`config.mk`:
```
export PLATFORM = asap7
export DESIGN_NAME = mwb_pipe_stage
export DESIGN_NICKNAME = d
export VERILOG_FILES = /design/src/rtl/mwb_pipe_stage.sv
export SDC_FILE = /design/constraint.sdc
export NUM_CORES = 1
export LEC_CHECK = 0
export BUFFER_PORTS_ARGS = -buffer_cell BUFx2_ASAP7_75t_R
export CAP_MARGIN = 20
export CELL_PAD_IN_SITES_DETAIL_PLACEMENT = 0
export CELL_PAD_IN_SITES_GLOBAL_PLACEMENT = 1
export CORE_ASPECT_RATIO = 2
export CORE_MARGIN = 3
export CORE_UTILIZATION = 42
export CORNER = BC
export DETAILED_ROUTE_END_ITERATION = 16
export HOLD_SLACK_MARGIN = 5.0
export PLACE_DENSITY = 0.94
export SLEW_MARGIN = 20
export SYNTH_ARGS = -nofsm -noshare
export SYNTH_HDL_FRONTEND = slang
export SYNTH_SLANG_ARGS = --single-unit
```
`constraint.sdc`:
```
# times in ps, capacitances in fF
create_clock -name clk -period 478 [get_ports clk]
set_clock_uncertainty 10 [all_clocks]
set_input_delay 47.8 -clock clk [delete_from_list [all_inputs] [get_ports clk]]
set_output_delay 47.8 -clock clk [all_outputs]
set_load 2 [all_outputs]
```
`src/rtl/mwb_pipe_stage.sv`:
```
// Memory->Writeback pipeline register: DEPTH stages of {valid, ctrl, data}.
// It supports stall, flush and bubble gating, and keeps a count of retired instructions.
module mwb_pipe_stage #(
    parameter int DATA_W = 32,
    parameter int CTRL_W = 9,
    parameter int DEPTH  = 1,
    parameter int CNT_W  = 16
) (
    input  logic              clk,
    input  logic              rst_n,
    input  logic              stall,
    input  logic              flush,
    input  logic              in_valid,
    input  logic [CTRL_W-1:0] in_ctrl,
    input  logic [DATA_W-1:0] in_data,
    output logic              out_valid,
    output logic [CTRL_W-1:0] out_ctrl,
    output logic [DATA_W-1:0] out_data,
    output logic [CNT_W-1:0]  retire_cnt
);

    generate
        if (DEPTH < 1 || DEPTH > 8) begin : g_bad_depth
            $error("mwb_pipe_stage: DEPTH must be in 1..8");
        end
    endgenerate

    logic [DEPTH-1:0]             stage_v;
    logic [DEPTH-1:0][CTRL_W-1:0] stage_c;
    logic [DEPTH-1:0][DATA_W-1:0] stage_d;
    logic [CNT_W-1:0]             retire_reg;

    genvar gi;
    generate
        for (gi = 0; gi < DEPTH; gi++) begin : g_stage
            logic              v_reg;
            logic [CTRL_W-1:0] c_reg;
            logic [DATA_W-1:0] d_reg;
            logic              v_next;
            logic [CTRL_W-1:0] c_next;
            logic [DATA_W-1:0] d_next;

            if (gi == 0) begin : g_head
                // Bubbles enter with cleared control, so no write enable can leak downstream.
                assign v_next = in_valid;
                assign c_next = in_valid ? in_ctrl : '0;
                assign d_next = in_data;
            end else begin : g_body
                assign v_next = stage_v[gi-1];
                assign c_next = stage_c[gi-1];
                assign d_next = stage_d[gi-1];
            end

            always_ff @(posedge clk or negedge rst_n) begin
                if (!rst_n) begin
                    v_reg <= 1'b0;
                    c_reg <= '0;
                    d_reg <= '0;
                end else if (flush) begin
                    // Payload is left alone on a kill; only valid and ctrl need clearing.
                    v_reg <= 1'b0;
                    c_reg <= '0;
                end else if (!stall) begin
                    v_reg <= v_next;
                    c_reg <= c_next;
                    d_reg <= d_next;
                end
            end

            assign stage_v[gi] = v_reg;
            assign stage_c[gi] = c_reg;
            assign stage_d[gi] = d_reg;
        end
    endgenerate

    // The oldest instruction commits on any unstalled edge, including a flush edge.
    always_ff @(posedge clk or negedge rst_n) begin
        if (!rst_n) begin
            retire_reg <= '0;
        end else if (stage_v[DEPTH-1] && !stall) begin
            retire_reg <= retire_reg + CNT_W'(1);
        end
    end

    assign out_valid  = stage_v[DEPTH-1];
    assign out_ctrl   = stage_c[DEPTH-1];
    assign out_data   = stage_d[DEPTH-1];
    assign retire_cnt = retire_reg;

endmodule
```
==> results of run 1 <==
cell type report:
cell class	instances	area (sq um)	area share
clock buffers	14	1.39	0.0264
inverters	59	2.58	0.0492
multi-input cells	113	11.3	0.215
flip-flops and latches	58	22.0	0.419
well taps	94	2.74	0.0523
tie cells	58	2.54	0.0484
repair buffers	136	9.91	0.189
report_power, final:
group / internal, W / switching, W / leakage (nW)
logic: 0.0000727 / 0.0000675 / 14.4
clock network: 0.0000646 / 0.0000587 / 1.01
registers: 0.000180 / 0.0000243 / 6.61
total: 0.000318 / 0.000150 / 22.0
layer usage:
| metal | wire, um | part of all wire | vias to the layer above | GRT usage |
|---|---|---|---|---|
| M1 | - | - | 1064 | - |
| M2 | 253 | 0.26 | 1409 | 0.0693 |
| M3 | 442 | 0.45 | 162 | 0.0922 |
| M4 | 144 | 0.15 | 71 | 0.0430 |
| M5 | 135 | 0.14 | 4 | 0.0415 |
| M6 | 0 | 0 | 2 | 0 |
| M7 | 0 | 0 | - | 0 |
final timing paths:
path / slack (ps) / endpoint / from
worst max-delay path: 284 / retire_cnt[15] / retire_cnt[5]
worst min-delay path: 7 / out_ctrl[6] / in_ctrl[6]
worst max register to register: 284 / retire_cnt[15] / retire_cnt[5]
worst min register to register: 32 / retire_cnt[15] / retire_cnt[15]
max in group asynchronous: 387 / retire_cnt[9] / rst_n
min in group asynchronous: 24 / out_data[28] / rst_n
through the flow:
step	instance area [sq um]	hold WS [ps]	total power, W
3_3_place_gp	48.7	31.8	0.000342
2_1_floorplan	39.0	20.9	0.000290
5_1_grt	52.4	5.01	0.000487
4_1_cts	52.4	5.57	0.000473
6_report	52.4	7.37	0.000468
3_5_place_dp	48.7	31.9	0.000344
cells by family (layout without fill, tap and decap cells):
group,after synthesis,count (layout),share of synthesized area
xor gates and xnor gates,11,11,0.0491
DFF,58,58,0.602
and+or+nand+nor,55,55,0.134
buffers and inverters,68,209,0.0887
other,1,58,0.00120
AOI/OAI and AO/OA,47,47,0.125
cells in the mapped netlist:
library cell	n
AND2x2	4
AO21x1	32
AO22x1	1
AO32x1	9
AOI21x1	1
BUFx2	9
DFFASRHQNx1	58
INVx1	59
NOR2x1	36
OA21x2	1
OAI21x1	3
OR2x2	4
OR3x1	6
OR4x1	4
OR5x1	1
TIEHIx1	1
XNOR2x1	2
XNOR2x2	9
sequential cells by signal, summed over array words and instances, names as in the netlist:
name,flops
out_data,32
out_ctrl,9
retire_cnt,16
out_valid,1
==> impl_metrics.env, run 1 <==
export IMPL_start_util=0.440
export IMPL_cts_buffer_depth=2
export IMPL_route_antenna_remaining_nets=0
export IMPL_first_pass_iters=4
export IMPL_numCtsBuffers=9
export IMPL_overflow=0
export IMPL_place_inst=485
export IMPL_grt_max_degree=75
export IMPL_wire_per_inst_um=1.83
export IMPL_synth_seq_area_share=0.602
export IMPL_grt_usage=0.0491
export IMPL_grt_pass1_wl_um=1470
export IMPL_clk_latency_ps=44
export IMPL_avgSynthCellArea_sq_um=0.152
export IMPL_drc=0
export IMPL_period_share=0.406
export IMPL_hold_viol=0
export IMPL_gp_congestion=0.525
export IMPL_hold_depth=2
export IMPL_cts_root_buf="BUFx4"
export IMPL_setup_violations=0
export IMPL_n_antenna_cell=0
export IMPL_netlist_area_leader_share=0.602
export IMPL_max_stage_delay_ps=55
export IMPL_dieArea_sq_um=242
export IMPL_clk_pin_slew_ps=14
export IMPL_slowest_stage="DFFASRHQNx1"
export IMPL_grt_pass1_vias=2701
export IMPL_clock_sinks=58
export IMPL_hpwl_um=772
export IMPL_cp_arrival_ps=215
export IMPL_critical_path_cell_chain="OR4x1 > OR4x1 > OR4x1 > XNOR2x1"
export IMPL_postCtsHoldBufs=32
export IMPL_cp_top_family="simple AND/OR/NAND/NOR gates"
export IMPL_num_io_pins=104
export IMPL_fmax_mhz=5150
export IMPL_drive_gt1_frac=0.386
export IMPL_vdd_drop_max_mv=1.85
export IMPL_wl_um=976
export IMPL_cp_num_buf_inv=0
export IMPL_drv_slew=0
export IMPL_cts_repair_resize_count=0
export IMPL_synth_seq_cells=58
export IMPL_layout_common_cells="BUFx2, INVx1, DFFASRHQNx1, TIEHIx1, NOR2x1"
export IMPL_via_per_inst=5.10
export IMPL_io_buffers=103
export IMPL_rsz0062_at_grt="false"
export IMPL_area_growth_pct=43.7
export IMPL_syn_inst=240
export IMPL_drtIter0Drc=100
export IMPL_core_area_sq_um=82.9
export IMPL_drv_cap=0
export IMPL_worstSetupPathType="flip-flop to flip-flop"
export IMPL_dp_slack_ps=251
export IMPL_tightest_slew_ps=232
export IMPL_final_util=0.632
export IMPL_cp_depth=4
export IMPL_rows=47
export IMPL_cp_required_ps=499
export IMPL_die_width_um=12.6
export IMPL_netlist_area_sq_um=36.5
export IMPL_fin_setup_tns_ps=0
export IMPL_leakagePower_nw=22.0
export IMPL_yosysTopAreaCell="DFFASRHQNx1"
export IMPL_endpoint_kind="flip-flop"
export IMPL_nNetsFinal=481
export IMPL_fillers=428
export IMPL_relSlewSlack=0.274
export IMPL_postCtsSetupBuffers=0
export IMPL_synthTopCellsByArea="DFFASRHQNx1, NOR2x1, AO21x1"
export IMPL_cp_start_kind="flip-flop"
export IMPL_outcome="complete, no violations"
export IMPL_power_density_nw_per_um2=8930
export IMPL_crit_top_cell="OR4x1"
export IMPL_finalCriticalPeriod_ps=194
export IMPL_yosys_warnings=1
export IMPL_synthDistinctLibCells=18
export IMPL_h_tree_depth=3
export IMPL_finalNonFillerCells=532
export IMPL_final_common_cell="BUFx2"
export IMPL_crit_fanout=5
export IMPL_die_y_um=19.2
export IMPL_ff2ff_path_depth=4
export IMPL_cts_tree="done"
export IMPL_vias=2712
export IMPL_min_path_type="input pin to flip-flop"
export IMPL_setup_slack_ps=284
Note: power is estimated with default switching activity, not from simulation.
==> run 2, diff against run 1 <==
--- a/config.mk
+++ b/config.mk
@@ -11,11 +11,11 @@
 export CELL_PAD_IN_SITES_GLOBAL_PLACEMENT = 1
 export CORE_ASPECT_RATIO = 2
 export CORE_MARGIN = 3
-export CORE_UTILIZATION = 42
+export CORE_UTILIZATION = 35
 export CORNER = BC
 export DETAILED_ROUTE_END_ITERATION = 16
 export HOLD_SLACK_MARGIN = 5.0
-export PLACE_DENSITY = 0.94
+export PLACE_DENSITY = 0.84
 export SLEW_MARGIN = 20
 export SYNTH_ARGS = -nofsm -noshare
 export SYNTH_HDL_FRONTEND = slang
==> constraint.sdc (replaced) <==
# times in ps, capacitances in fF
create_clock -name clk -period 170 [get_ports clk]
set_clock_uncertainty 10 [all_clocks]
set_input_delay 17 -clock clk [delete_from_list [all_inputs] [get_ports clk]]
set_output_delay 17 -clock clk [all_outputs]
set_load 2 [all_outputs]
==> run 2 against run 1 <==
Net effect: clock power grew to 3.7 times the previous value; total power rose to 3.3 times the previous value; largest cell class unchanged; critical path depth unchanged; sequential share of layout area shrank 7.0 points; setup slack got worse by 300 ps; the flow now finishes with violations (setup timing); wire length up 16%; global-route usage grew 0.060 points; die area is 12% higher; sequential power increased to 2.7 times the previous value; utilization is 0.89 points lower; clock-buffer cell count decreased by 1.
==> impl_metrics.env, run 2 (synthesized netlist as in run 1, its figures left out) <==
export IMPL_h_tree_depth=3
export IMPL_finalCriticalPeriod_ps=185
export IMPL_grt_pass1_vias=3254
export IMPL_setup_slack_ps=-15.1
export IMPL_first_pass_iters=4
export IMPL_grt_max_degree=34
export IMPL_worstSetupPathType="flip-flop to flip-flop"
export IMPL_r2r_slack_ps=-15
export IMPL_min_path_type="input pin to flip-flop"
export IMPL_die_y_um=20.4
export IMPL_power_density_nw_per_um2=24800
export IMPL_io_buffers=103
export IMPL_route_m4_wl_um=161
export IMPL_tightest_slew_ps=84.6
export IMPL_outcome="finished, violations left"
export IMPL_rsz0062_at_grt="true"
export IMPL_drtIter0Drc=77
export IMPL_rows=52
export IMPL_r2r_start="retire_cnt[4]"
export IMPL_cp_num_buf_inv=0
export IMPL_dieArea_sq_um=270
export IMPL_violations="setup timing"
export IMPL_route_layer_m2_wl_um=292
export IMPL_setup_violations=9
export IMPL_numCtsBuffers=9
export IMPL_via_per_inst=4.96
export IMPL_drv_cap=0
export IMPL_cp_top_family="simple AND/OR/NAND/NOR gates"
export IMPL_cp_arrival_ps=206
export IMPL_p_sw_w=0.000486
export IMPL_drv_slew=0
export IMPL_clock_sinks=58
export IMPL_grt_usage=0.0497
export IMPL_hpwl_um=833
export IMPL_cts_tree="done"
export IMPL_swShare=0.312
export IMPL_period_share=1.09
export IMPL_relSlewSlack=0.736
export IMPL_reg2reg_to="retire_cnt[15]"
export IMPL_wl_m3_um=557
export IMPL_crit_fanout=4
export IMPL_grt_pass1_wl_um=1660
export IMPL_slowest_stage="DFFASRHQNx1"
export IMPL_num_io_pins=104
export IMPL_die_width_um=13.2
export IMPL_internal_power_w=0.00107
export IMPL_cts_root_buf="BUFx4"
export IMPL_core_area_sq_um=101
export IMPL_vdd_drop_max_mv=5.64
export IMPL_power_frac_comb=0.352
export IMPL_max_stage_delay_ps=44
export IMPL_crit_top_cell="OR4x1"
export IMPL_cp_start_kind="flip-flop"
export IMPL_whs_ps=8.08
export IMPL_ff2ff_path_depth=4
export IMPL_clk_pin_slew_ps=16
export IMPL_start_util=0.362
export IMPL_largest_reg_flops=32
export IMPL_wire_per_inst_um=1.69
export IMPL_final_common_cell="BUFx2"
export IMPL_critical_path_cell_chain="OR5x1 > OR4x1 > OR4x1 > XNOR2x1"
export IMPL_nNetsFinal=605
export IMPL_gp_congestion=0.555
export IMPL_min_to="out_data[10]"
export IMPL_vias=3312
export IMPL_drive_gt1_frac=0.527
export IMPL_n_antenna_cell=0
export IMPL_p_seq_frac=0.358
export IMPL_wl_um=1130
export IMPL_leakagePower_nw=29.5
export IMPL_cp_required_ps=191
export IMPL_drc=0
export IMPL_clk_latency_ps=45
export IMPL_dp_slack_ps=-12.1
export IMPL_hold_viol=0
export IMPL_endpoint_kind="flip-flop"
export IMPL_clkPwrFrac=0.290
export IMPL_min_from="in_data[10]"
export IMPL_hold_depth=5
export IMPL_cts_buffer_depth=2
export IMPL_overflow=0
export IMPL_layout_common_cells="BUFx2, INVx1, DFFASRHQNx1, TIEHIx1, NOR2x1"
export IMPL_fmax_mhz=5400
export IMPL_area_growth_pct=72.2
export IMPL_route_antenna_remaining_nets=0
run 2: changes by cell type in the layout (fill, tap and decap cells not counted), sizes merged:
| cell | before | now |
|---|---|---|
| BUF | 150 | 273 |
| INV | 59 | 62 |
run 2: how the worst max path moves through the flow:
stage / start / to / slack, ps / cells after the start
after floorplan: retire_cnt[0] / retire_cnt[15] / -13 / 4
after global placement: retire_cnt[4] / retire_cnt[15] / -10 / 4
after detailed placement: retire_cnt[4] / retire_cnt[15] / -12 / 4
after CTS: retire_cnt[4] / retire_cnt[15] / -15 / 4
after global routing: retire_cnt[4] / retire_cnt[15] / -19 / 4
final: retire_cnt[4] / retire_cnt[15] / -15 / 4
run 2: power by group through the flow:
stage | Combinational [W] | Sequential, W | Clock (W)
6_report | 0.000548 | 0.000557 | 0.000452
5_1_grt | 0.000580 | 0.000562 | 0.000476
4_1_cts | 0.000531 | 0.000557 | 0.000459
3_5_place_dp | 0.000452 | 0.000566 | 0
3_3_place_gp | 0.000447 | 0.000564 | 0
2_1_floorplan | 0.000239 | 0.000575 | 0
run 2: layout make-up:
class,count,area [sq um]
timing repair buffer,260,19.5
fill,552,38.0
inverter,59,2.60
clock buffer,13,1.69
multi-input combinational,113,11.3
tie,58,2.54
sequential,58,22.0
clock inverter,3,0.219
tap,104,3.03
run 2: through the flow:
stage               area [sq um]  cells  power [W]  setup TNS (ps)   util
finish                      62.9    668    0.00156           -76.6  0.624
global route                62.9    668    0.00162            -115  0.624
CTS                         60.9    642    0.00155           -63.2  0.604
detailed placement          51.0    516    0.00102           -44.8  0.505
global placement            51.0    516    0.00101           -29.1  0.505
floorplan                   39.0    297   0.000814           -44.6      -
run 2: tightest hold or removal path, stage by stage:
cell	delay, ps
BUFx2	10
BUFx2	12
BUFx2	12
AO21x1	13
BUFx2	12
run 2: what timing repair did:
action,4_1_cts,5_1_grt
resized for setup,0,2
setup buffers,2,2
pin swaps,2,4
endpoints found under the hold margin,101,69
endpoints found under the setup margin,8,10
hold buffers,108,24
run 2: layer usage:
| metal | up-vias | global-route usage | share of wire |
|---|---|---|---|
| M1 | 1314 | - | - |
| M2 | 1710 | 0.0686 | 0.26 |
| M3 | 214 | 0.103 | 0.49 |
| M4 | 74 | 0.0406 | 0.14 |
| M5 | 0 | 0.0332 | 0.10 |
| M6 | 0 | 0 | 0 |
| M7 | - | 0 | 0 |
==> run 3, diff against run 2 <==
==> config.mk (replaced) <==
export PLATFORM = asap7
export DESIGN_NAME = mwb_pipe_stage
export DESIGN_NICKNAME = d
export VERILOG_FILES = /design/src/rtl/mwb_pipe_stage.sv
export SDC_FILE = /design/constraint.sdc
export NUM_CORES = 1
export LEC_CHECK = 0
export CAP_MARGIN = 20
export CELL_PAD_IN_SITES_DETAIL_PLACEMENT = 0
export CELL_PAD_IN_SITES_GLOBAL_PLACEMENT = 1
export CORE_ASPECT_RATIO = 2
export CORE_MARGIN = 3
export CORE_UTILIZATION = 44
export CORNER = BC
export DETAILED_ROUTE_END_ITERATION = 16
export DONT_BUFFER_PORTS = 1
export HOLD_SLACK_MARGIN = 5.0
export PLACE_DENSITY = 0.85
export SLEW_MARGIN = 20
export SYNTH_ARGS = -nofsm -noshare
export SYNTH_HDL_FRONTEND = slang
export SYNTH_SLANG_ARGS = --single-unit
==> run 3 against run 2 <==
Net effect: the flow still finishes with violations (setup timing); critical path depth is the same; setup slack gained 2.7 ps; utilization grew 13 points; register-to-register slack gained 3 ps; sequential share of layout area grew 1.7 points; first-iteration DRC count grew 47%; design area shrank 4.7%; highest routed layer unchanged.
==> impl_metrics.env, run 3 (synthesized netlist as in run 1, its figures left out) <==
export IMPL_outcome="finished, violations left"
export IMPL_violations="setup timing"
export IMPL_route_layer_m2_wl_um=308
export IMPL_r2r_slack_ps=-12
export IMPL_wire_per_inst_um=1.98
export IMPL_nNetsFinal=563
export IMPL_ff2ff_path_depth=4
export IMPL_largest_reg_flops=32
export IMPL_route_antenna_remaining_nets=0
export IMPL_h_tree_depth=3
export IMPL_r2r_start="retire_cnt[4]"
export IMPL_power_density_nw_per_um2=26300
export IMPL_via_per_inst=5.29
export IMPL_drv_slew=0
export IMPL_top_layer_used="M5"
export IMPL_die_width_um=12.4
export IMPL_setup_slack_ps=-12.5
export IMPL_wl_um=1220
export IMPL_core_area_sq_um=79.1
export IMPL_p_sw_w=0.000475
export IMPL_crit_fanout=4
export IMPL_overflow=0
export IMPL_min_path_type="input pin to flip-flop"
export IMPL_reg2reg_to="retire_cnt[15]"
export IMPL_cts_root_buf="BUFx4"
export IMPL_cp_start_kind="flip-flop"
export IMPL_gp_congestion=0.545
export IMPL_worstSetupPathType="flip-flop to flip-flop"
export IMPL_finalNonFillerCells=614
export IMPL_start_util=0.461
export IMPL_leakagePower_nw=28.5
export IMPL_period_share=1.07
export IMPL_swShare=0.301
export IMPL_place_inst=398
export IMPL_vias=3245
export IMPL_vdd_drop_max_mv=7.12
export IMPL_clock_sinks=58
export IMPL_area_growth_pct=64.2
export IMPL_final_common_cell="BUFx2"
export IMPL_first_pass_iters=3
export IMPL_drv_cap=0
export IMPL_grt_max_degree=59
export IMPL_postPlaceCellArea_sq_um=42.9
export IMPL_endpoint="retire_cnt[15]"
export IMPL_drive_gt1_frac=0.489
export IMPL_power_frac_comb=0.300
export IMPL_io_buffers=0
export IMPL_relSlewSlack=0.359
export IMPL_grt_pass1_vias=2839
export IMPL_die_y_um=18.9
export IMPL_final_area_sq_um=60.0
export IMPL_n_antenna_cell=0
export IMPL_fin_setup_tns_ps=-54.5
export IMPL_endpoint_kind="flip-flop"
export IMPL_drc=0
export IMPL_fmax_mhz=5480
export IMPL_setup_violations=9
export IMPL_layout_common_cells="BUFx2, INVx1, DFFASRHQNx1, TIEHIx1, NOR2x1"
export IMPL_cts_tree="done"
export IMPL_clkPwrFrac=0.346
export IMPL_hpwl_um=767
export IMPL_drtIter0Drc=113
export IMPL_tightest_slew_ps=205
export IMPL_finalCriticalPeriod_ps=182
export IMPL_clk_pin_slew_ps=16
export IMPL_dp_slack_ps=-9.27
export IMPL_p_seq_frac=0.355
export IMPL_cts_buffer_depth=2
export IMPL_rsz0062_at_grt="true"
export IMPL_rows=46
export IMPL_hold_viol=0
export IMPL_wl_m3_um=618
export IMPL_startpoint="retire_cnt[4]"
export IMPL_cp_required_ps=192
export IMPL_grt_pass1_wl_um=1550
export IMPL_grt_usage=0.0545
export IMPL_internal_power_w=0.00110
export IMPL_num_io_pins=104
export IMPL_route_m4_wl_um=169
export IMPL_cp_arrival_ps=204
export IMPL_dieArea_sq_um=235
export IMPL_clk_latency_ps=45
export IMPL_numCtsBuffers=9
## run 3: cell count changes in the layout (fill, tap and decap cells not counted)
cell | previous run | this run
NOR2x1 | 35 | 34
INVx1 | 58 | 59
NOR2x2 | 1 | 2
BUFx3 | 23 | 18
INVx2 | 1 | 0
INVx4 | 0 | 1
BUFx2 | 235 | 196
INVx3 | 3 | 0
BUFx12 | 3 | 5
BUFx6f | 3 | 4
BUFx8 | 0 | 1
## run 3: critical path, stage by stage, from the launching register on
cell and delay (ps):
DFFASRHQNx1 43, OR5x1 39, OR4x1 34, OR4x1 32, XNOR2x1 10
## run 3: how the worst min path moves through the flow
stage	from	to	slack [ps]	depth (start not counted)
floorplan	rst_n	out_ctrl[0]	-10	0
global placement	rst_n	retire_cnt[14]	-3	0
detailed placement	rst_n	retire_cnt[13]	-4	0
CTS	in_data[8]	out_data[8]	-16	3
global route	in_data[5]	out_data[5]	7	5
finish	in_data[19]	out_data[19]	9	5
## run 3: repair_timing
action                                  CTS  global route
endpoints found under the hold margin   107            43
setup buffers                             0             4
endpoints found under the setup margin    7            10
hold buffers                            102            95
pin swaps                                 2             2
resized for setup                         2             0
## run 3: power groups by stage
stage / clock network [W] / logic [W] / registers, W
after global routing: 0.000566 / 0.000500 / 0.000565
final: 0.000546 / 0.000473 / 0.000560
after detailed placement: 0 / 0.000324 / 0.000567
after floorplan: 0 / 0.000239 / 0.000575
after CTS: 0.000550 / 0.000416 / 0.000558
after global placement: 0 / 0.000322 / 0.000565
## run 3: cell type report
cell class                      count  area, sq um
Sequential cell                    58         22.0
Fill cell                         359         19.2
Timing Repair Buffer              218         16.4
Multi-Input combinational cell    113         11.4
Tap cell                           92         2.68
Inverter                           59         2.58
Tie cell                           58         2.54
Clock buffer                       15         2.26
Clock inverter                      1       0.0875
## run 3: metal layers
metal,track usage,vias to the layer above
M7,0,-
M6,0,0
M5,0.0385,0
M4,0.0441,84
M3,0.107,246
M2,0.0802,1686
M1,-,1229
## run 3: metrics by stage
step	util	hold WS [ps]	power, W
after floorplan	-	-9.90	0.000814
after global placement	0.541	-2.60	0.000887
after detailed placement	0.541	-3.74	0.000891
after CTS	0.667	-16.4	0.00152
after global routing	0.758	6.99	0.00163
final	0.758	8.87	0.00158
